==> src/rtl/pop_fitness_eval.sv <==
// pop_fitness_eval: scores each genome as sum |gene - target| and packs scores for the sorter.
// Optional macro DIST_SAT_EN clamps sums to 2^DIST_W-2 instead of truncating.
module pop_fitness_eval #(
    parameter int POP    = 50,
    parameter int GENES  = 20,
    parameter int GENE_W = 8,
    parameter int DIST_W = 12,
    parameter int IDX_W  = $clog2(POP)
) (
    input  logic                      clk,
    input  logic                      rst,
    input  logic                      start_i,
    input  logic [GENES*GENE_W-1:0]   target_i,
    output logic                      mem_rd_o,
    output logic [IDX_W-1:0]          mem_addr_o,
    input  logic [GENES*GENE_W-1:0]   mem_data_i,
    output logic [POP*DIST_W-1:0]     distances_o,
    output logic                      sort_start_o,
    output logic                      busy_o,
    output logic                      done_o
);
    localparam int ACC_W = $clog2(GENES * (2**GENE_W - 1) + 1);
    localparam logic [IDX_W-1:0] LAST = IDX_W'(POP - 1);

    typedef enum logic [1:0] {IDLE, FETCH, DRAIN, DONE} state_t;

    state_t                  state_q, state_d;
    logic [IDX_W-1:0]        rd_idx_q, rd_idx_d, wr_idx_q;
    logic                    wr_vld_q, sort_start_q;
    logic [POP*DIST_W-1:0]   dist_q, dist_d;
    logic [ACC_W-1:0]        acc;
    logic [DIST_W-1:0]       score;

    function automatic logic [GENE_W-1:0] absdiff(input logic [GENE_W-1:0] a, input logic [GENE_W-1:0] b);
        return (a > b) ? a - b : b - a;
    endfunction

    always_ff @(posedge clk) begin
        if (rst) begin
            state_q      <= IDLE;
            rd_idx_q     <= '0;
            wr_vld_q     <= 1'b0;
            wr_idx_q     <= '0;
            sort_start_q <= 1'b0;
            dist_q       <= '0;
        end else begin
            state_q      <= state_d;
            rd_idx_q     <= rd_idx_d;
            wr_vld_q     <= mem_rd_o;
            wr_idx_q     <= rd_idx_q;
            sort_start_q <= (state_q == DRAIN);
            dist_q       <= dist_d;
        end
    end

    always_comb begin
        state_d  = state_q;
        rd_idx_d = rd_idx_q;
        case (state_q)
            IDLE, DONE: if (start_i) begin
                state_d  = FETCH;
                rd_idx_d = '0;
            end
            FETCH: begin
                rd_idx_d = (rd_idx_q == LAST) ? rd_idx_q : rd_idx_q + 1'b1;
                state_d  = (rd_idx_q == LAST) ? DRAIN : FETCH;
            end
            default: state_d = DONE;
        endcase
    end

    always_comb begin
        mem_rd_o     = (state_q == FETCH);
        mem_addr_o   = rd_idx_q;
        busy_o       = (state_q == FETCH) || (state_q == DRAIN);
        done_o       = (state_q == DONE);
        sort_start_o = sort_start_q;
        distances_o  = dist_q;
    end

    always_comb begin
        acc = '0;
        for (int g = 0; g < GENES; g++)
            acc = acc + ACC_W'(absdiff(mem_data_i[g*GENE_W +: GENE_W], target_i[g*GENE_W +: GENE_W]));
    end

`ifdef DIST_SAT_EN
    // all-ones stays reserved as the sorter's "already taken" marker
    assign score = (acc >= ACC_W'(2**DIST_W - 1)) ? DIST_W'(2**DIST_W - 2) : acc[DIST_W-1:0];
`else
    logic unused_acc;
    assign unused_acc = ^acc[ACC_W-1:DIST_W];
    assign score = acc[DIST_W-1:0];
`endif

    always_comb begin
        dist_d = dist_q;
        if (wr_vld_q) dist_d[wr_idx_q*DIST_W +: DIST_W] = score;
    end
endmodule

==> config.mk <==
export PLATFORM = asap7
export DESIGN_NAME = pop_fitness_eval
export DESIGN_NICKNAME = d
export VERILOG_FILES = /design/src/rtl/pop_fitness_eval.sv
export SDC_FILE = /design/constraint.sdc
export NUM_CORES = 2
export LEC_CHECK = 0
export CORE_MARGIN = 1
export CORE_UTILIZATION = 57
export CORNER = BC
export DETAILED_ROUTE_END_ITERATION = 8
export DONT_BUFFER_PORTS = 1
export PLACE_DENSITY = 0.75
export RECOVER_POWER = 100
export SETUP_SLACK_MARGIN = 20.0
export SYNTH_ARGS = -nofsm -noshare
export SYNTH_HDL_FRONTEND = slang
export SYNTH_SLANG_ARGS = --single-unit
==> constraint.sdc <==
# times in ps, capacitances in fF
create_clock -name clk -period 2120 [get_ports clk]
set_clock_uncertainty 5 [all_clocks]
set_input_delay 318 -clock clk [delete_from_list [all_inputs] [get_ports clk]]
set_output_delay 318 -clock clk [all_outputs]
set_load 2 [all_outputs]
Yosys cells after proc, flatten, opt, wreduce, memory -nomap -nowiden --
Cells that the tools add are included.
Storage, ports and cells: RAM bits 0, memories 0, word-level logic and storage cells 128, register bits after elaboration 616, bits in latches 0, memory bits (read-only) 0
Cells by class: mux-type cells 27, multiply operators 1, shift operators 2, equal/unequal tests 6, add/subtract/negate cells 61, reductions and logical operators 5, divide/modulo/power cells 0, bitwise logic cells 0, $lt $le $gt $ge 20
Operator list (count):
- 600-bit bitwise mux | 1
- 12-bit by 34-bit variable shift with 600-bit output, first input constant | 1
- 12-bit by 34-bit variable part select with 600-bit output | 1
- 8-bit subtractor | 40
- 12-bit by 8-bit adder with 12-bit output | 15
- 8-bit > comparator | 20
- 8-bit 2-to-1 mux | 20
- 10-bit negation with 34-bit output | 1
- 11-bit by 8-bit adder with 12-bit output | 1
- 6-bit 2-to-1 mux | 2
- 6-bit one-hot mux with 2 select lines | 1
- 10-bit by 8-bit adder with 11-bit output | 1
- 9-bit by 8-bit adder with 10-bit output | 1
- 8-bit by 8-bit adder with 9-bit output | 1
- 6-bit by 2-bit multiplier with 8-bit output, second input constant | 1
- 6-bit by 1-bit adder with 6-bit output, second input constant | 1
- 6-bit equality test, second input constant | 1
- 2-bit equality test, second input constant | 2
- 2-bit 2-to-1 mux | 2
- 2-bit != test, second input constant | 2
- 2-bit one-hot mux with 2 select lines | 1
- 3-bit AND reduction | 1
- 2-bit by 1-bit equality test with 1-bit output, second input constant | 1
- 2-bit logical NOT | 1
- 3 further kinds | 3

Logic depth before layout (Yosys ltp) --
depth in word-level cells 23, depth in mapped cells 41, gate-level depth less buffers 38

Worst setup path after synthesis --
OpenSTA, ideal clock, no wires.
path kind input port to flip-flop, from input target_i[8], to register dist_q[437] (netlist: distances_o[437]), required time 2104.9 ps, path buffers 4, data arrival time 1213.0 ps, stages 39, setup slack 891.9 ps, path through INVx1 -> OR2x2 -> BUFx2 -> FAx1 -> MAJx2 -> MAJx2 -> MAJx2 -> MAJx2 -> MAJx2 -> OA21x2 -> OR3x1 -> AO21x1 -> OA211x2 -> OR3x1 -> FAx1 -> INVx1 -> FAx1 -> INVx1 -> (+3 left out) -> INVx1 -> FAx1 -> INVx1 -> FAx1 -> INVx1 -> FAx1 -> XNOR2x2 -> NOR2x1 -> OA211x2 -> OR2x2 -> XOR2x2 -> OA211x2 -> BUFx2 -> AO32x1 -> BUFx3 -> BUFx3 -> AO21x1 -> OA211x2
Between the ends: cells in the longest elaborated chain, start to end 23, elaborated cells between the ends (all ways) 25, those cells by class add/sub (21); order compare (1); shift (1); mux (2)
RTL lines:
- start: declaration | RTL line 13 | input logic [GENES*GENE_W-1:0] target_i,
- 8-bit subtractor or 8-bit > comparator (tied branches) | RTL line 35 | return (a > b) ? a - b : b - a;
- 8-bit 2-to-1 mux (*) | RTL line 35
- 8-bit by 8-bit adder with 9-bit output (*) | RTL line 84 | acc = acc + ACC_W'(absdiff(mem_data_i[g*GENE_W +: GENE_W], target_i[g*GENE_W +: GENE_W]));
- 9-bit by 8-bit adder with 10-bit output (*) | RTL line 84
- 10-bit by 8-bit adder with 11-bit output (*) | RTL line 84
- 11-bit by 8-bit adder with 12-bit output (*) | RTL line 84
- 12-bit by 8-bit adder with 12-bit output (*) (15 in series) | RTL line 84
- 12-bit by 34-bit variable part select with 600-bit output (*) | RTL line 98 | if (wr_vld_q) dist_d[wr_idx_q*DIST_W +: DIST_W] = score;
- 600-bit bitwise mux (*) | RTL line 98
- end signal: assignment | RTL line 52 | dist_q <= dist_d;
- end: declaration | RTL line 30 | logic [POP*DIST_W-1:0] dist_q, dist_d;
Mark *: on every way between the ends. The rest lies on a longest branch, timed or not. A chain may end at the register's enable or synchronous reset.

Worst setup path in the final report --
from input target_i[8], to register dist_q[76] (netlist: distances_o[76])
The elaborated chain is that of the path after synthesis.

==> results.cfg <==
[drt]
antenna_left = 0
drt_first_pass_iters = 4
num_vias = 45900
vias_per_cell = 8.65
wl_per_cell_um = 3.48
drcViolationCount = 0
drt_wl_total_um = 18400
drt-initial-drc-count = 1270

[flow_run]
drv_cap = 1

[critical_path]
timing.critical_path.mode_cell = FAx1
worstPathRequired_ps = 2178
crit_family = adder cells
slowest_delay_ps = 122
crit_path_top_delay_cell = AO21x1
r2r_setup_slack_ps = 1544
crit_type = in2reg
cp_max_fo = 37
critPathLaunchType = primary input
worstSetupEndpointType = flip-flop
crit_buf_inv = 6
cp.arrival_ps = 1350

[synth]
synth-seq-cells = 616
synthesis.nets = 5683
yosysSeqAreaShare_pct = 29.5
syn_area_sq_um = 608
synthTopCellsByArea = DFFHQNx1 30%, INVx1 8.3%, AO21x1 5.1%, OA211x2 5.0%, OA21x2 5.0%
syn_inst = 5219
synth_cell_type_count = 48
synth_top_area_share_pct = 29.5
yosys_warnings = 1
synth_top_area_cell = DFFHQNx1
syn_avg_cell_area_sq_um = 0.117

[placed_design]
place_ws_ps = 789
io_buffers = 0
hpwlAfterDp_um = 14200
dp.cells = 5251
globalplace.congestion = 0.617

[cts]
clk_path_buf_depth = 3
cts-root-buf = BUFx8
cts_num_sinks = 616
numCtsBuffers = 28
cts_tree = built
path_clk_slew_ps = 15
h-tree-depth = 1
cts_hold_buf = 0
cts_resized = 0
clkLatencyLatePin_ps = 82
cts_setup_buffers = 0

[sta]
rsz0062_at_grt = no
finalHoldViolCount = 0
slew_headroom_pct = -63.6
maxClockFrequency_mhz = 774
setup_slack_ps = 828
slew_violations = 132
period_share_pct = 61.0
fin_crit_ps = 1292
worstMarginPinSlew_ps = 523
setup_viol = 0
setup_tns_ps = 0

[worst_hold_path]
holdCritPathClass = reg2reg

[global_routing]
grt_pass1_wl_um = 25400
overflow = 0
grt.total_usage_pct = 17.5
first_global_vias = 39500
grt_max_degree = 172

[status]
outcome = finished, violations left
violations = max-capacitance violations, max-slew violations

[cells_and_area]
n_antenna_cell = 0
fillers = 5629
drive_gt1_share_pct = 28.4
fin_nets = 5445
utilization_pct = 57.8
fin_cells = 5303
seq_area_sq_um = 180
syn2layout_area_growth_pct = 0.506
multi_input_area_sq_um = 357

[floorplan]
die_area_sq_um = 1200
start_util_pct = 57.5
die_w_um = 34.7
core_sq_um = 1060
die_h_um = 34.7
rows = 120
io-pin-count = 933
-- flip-flops by register name, summed over array words and instances, names as in the netlist --
name          flops
wr_idx_q          6
mem_addr_o        6
wr_vld_q          1
state_q           2
sort_start_o      1
distances_o     600
-- worst paths after layout --
kind                                            startpoint                      endpoint  cells after the start
worst max-delay path                           target_i[8]  distances_o[76]$_SDFFE_PP0P_                     32
worst min-delay path            mem_addr_o[2]$_SDFFE_PP0P_    mem_addr_o[2]$_SDFFE_PP0P_                      1
worst max register to register      wr_idx_q[1]$_SDFF_PP0_  distances_o[36]$_SDFFE_PP0P_                     11
worst min register to register  mem_addr_o[2]$_SDFFE_PP0P_    mem_addr_o[2]$_SDFFE_PP0P_                      1
-- Yosys cell counts (all sizes together) --
| master | number |
|---|---|
| AND2 | 199 |
| AND3 | 161 |
| AND4 | 38 |
| AND5 | 3 |
| AO21 | 360 |
| AO211 | 8 |
| AO22 | 52 |
| AO221 | 15 |
| AO222 | 1 |
| AO31 | 7 |
| AO32 | 162 |
| AO33 | 2 |
| AOI21 | 51 |
| AOI211 | 14 |
| AOI22 | 9 |
| AOI221 | 8 |
| BUF | 274 |
| DFFHQN | 616 |
| FA | 141 |
| INV | 1154 |
| MAJ | 172 |
| NAND2 | 302 |
| NAND3 | 2 |
| NOR2 | 286 |
| NOR3 | 7 |
| OA21 | 296 |
| OA211 | 262 |
| OA22 | 6 |
| OA222 | 3 |
| OA31 | 19 |
| OA33 | 4 |
| OAI21 | 45 |
| OAI22 | 8 |
| OR2 | 85 |
| OR3 | 97 |
| OR4 | 41 |
| OR5 | 10 |
| XNOR2 | 181 |
| XOR2 | 118 |
-- per-layer routing --
layer	routed length, um	share of wire (%)	up-vias	global-route usage, %
M6	7	0.038	0	0
M5	1020	5.5	11	4.88
M1	-	-	16200	-
M2	5170	28	24700	33.6
M4	3610	20	746	11.7
M7	0	0	-	0
M3	8640	47	4195	35.7
-- cell families (layout without fill, tap and decap cells) --
family	after synthesis	count (layout)	share of synthesized area (%)
compound gates	1332	1332	24.4
fa+ha+maj	313	313	8.45
simple gates	1231	1231	18.1
flops	616	616	29.5
buf+inv	1428	1211	11.7
xor+xnor	299	299	7.89
-- cell usage in the layout (no fill, tap or decap), types with 161 or more instances in the layout --
master	n
MAJx2	172
OA211x2	262
XNOR2x2	178
NAND2x1	302
OA21x2	296
AO32x1	162
INVx1	1153
AND2x2	198
AND3x1	161
DFFHQNx1	616
AO21x1	359
NOR2x1	286
-- area by class of cell --
class	count	share of cell area, %
sequential	616	29.4
multi-input combinational	3175	58.5
clock buffer	43	2.07
timing repair buffer	6	0.150
inverter	1154	8.26
tap	301	1.44
clock inverter	8	0.215
-- stage by stage --
stage                     hold slack (ps)  instance area, sq um
final                                37.9                   611
after detailed placement             38.3                   597
after global routing                 39.3                   611
after global placement               37.6                   597
after floorplan                      35.5                   608
after CTS                            38.3                   611
Power is not shown: default switching activity piles up to over one toggle a cycle in this logic, so the estimate is an artifact.
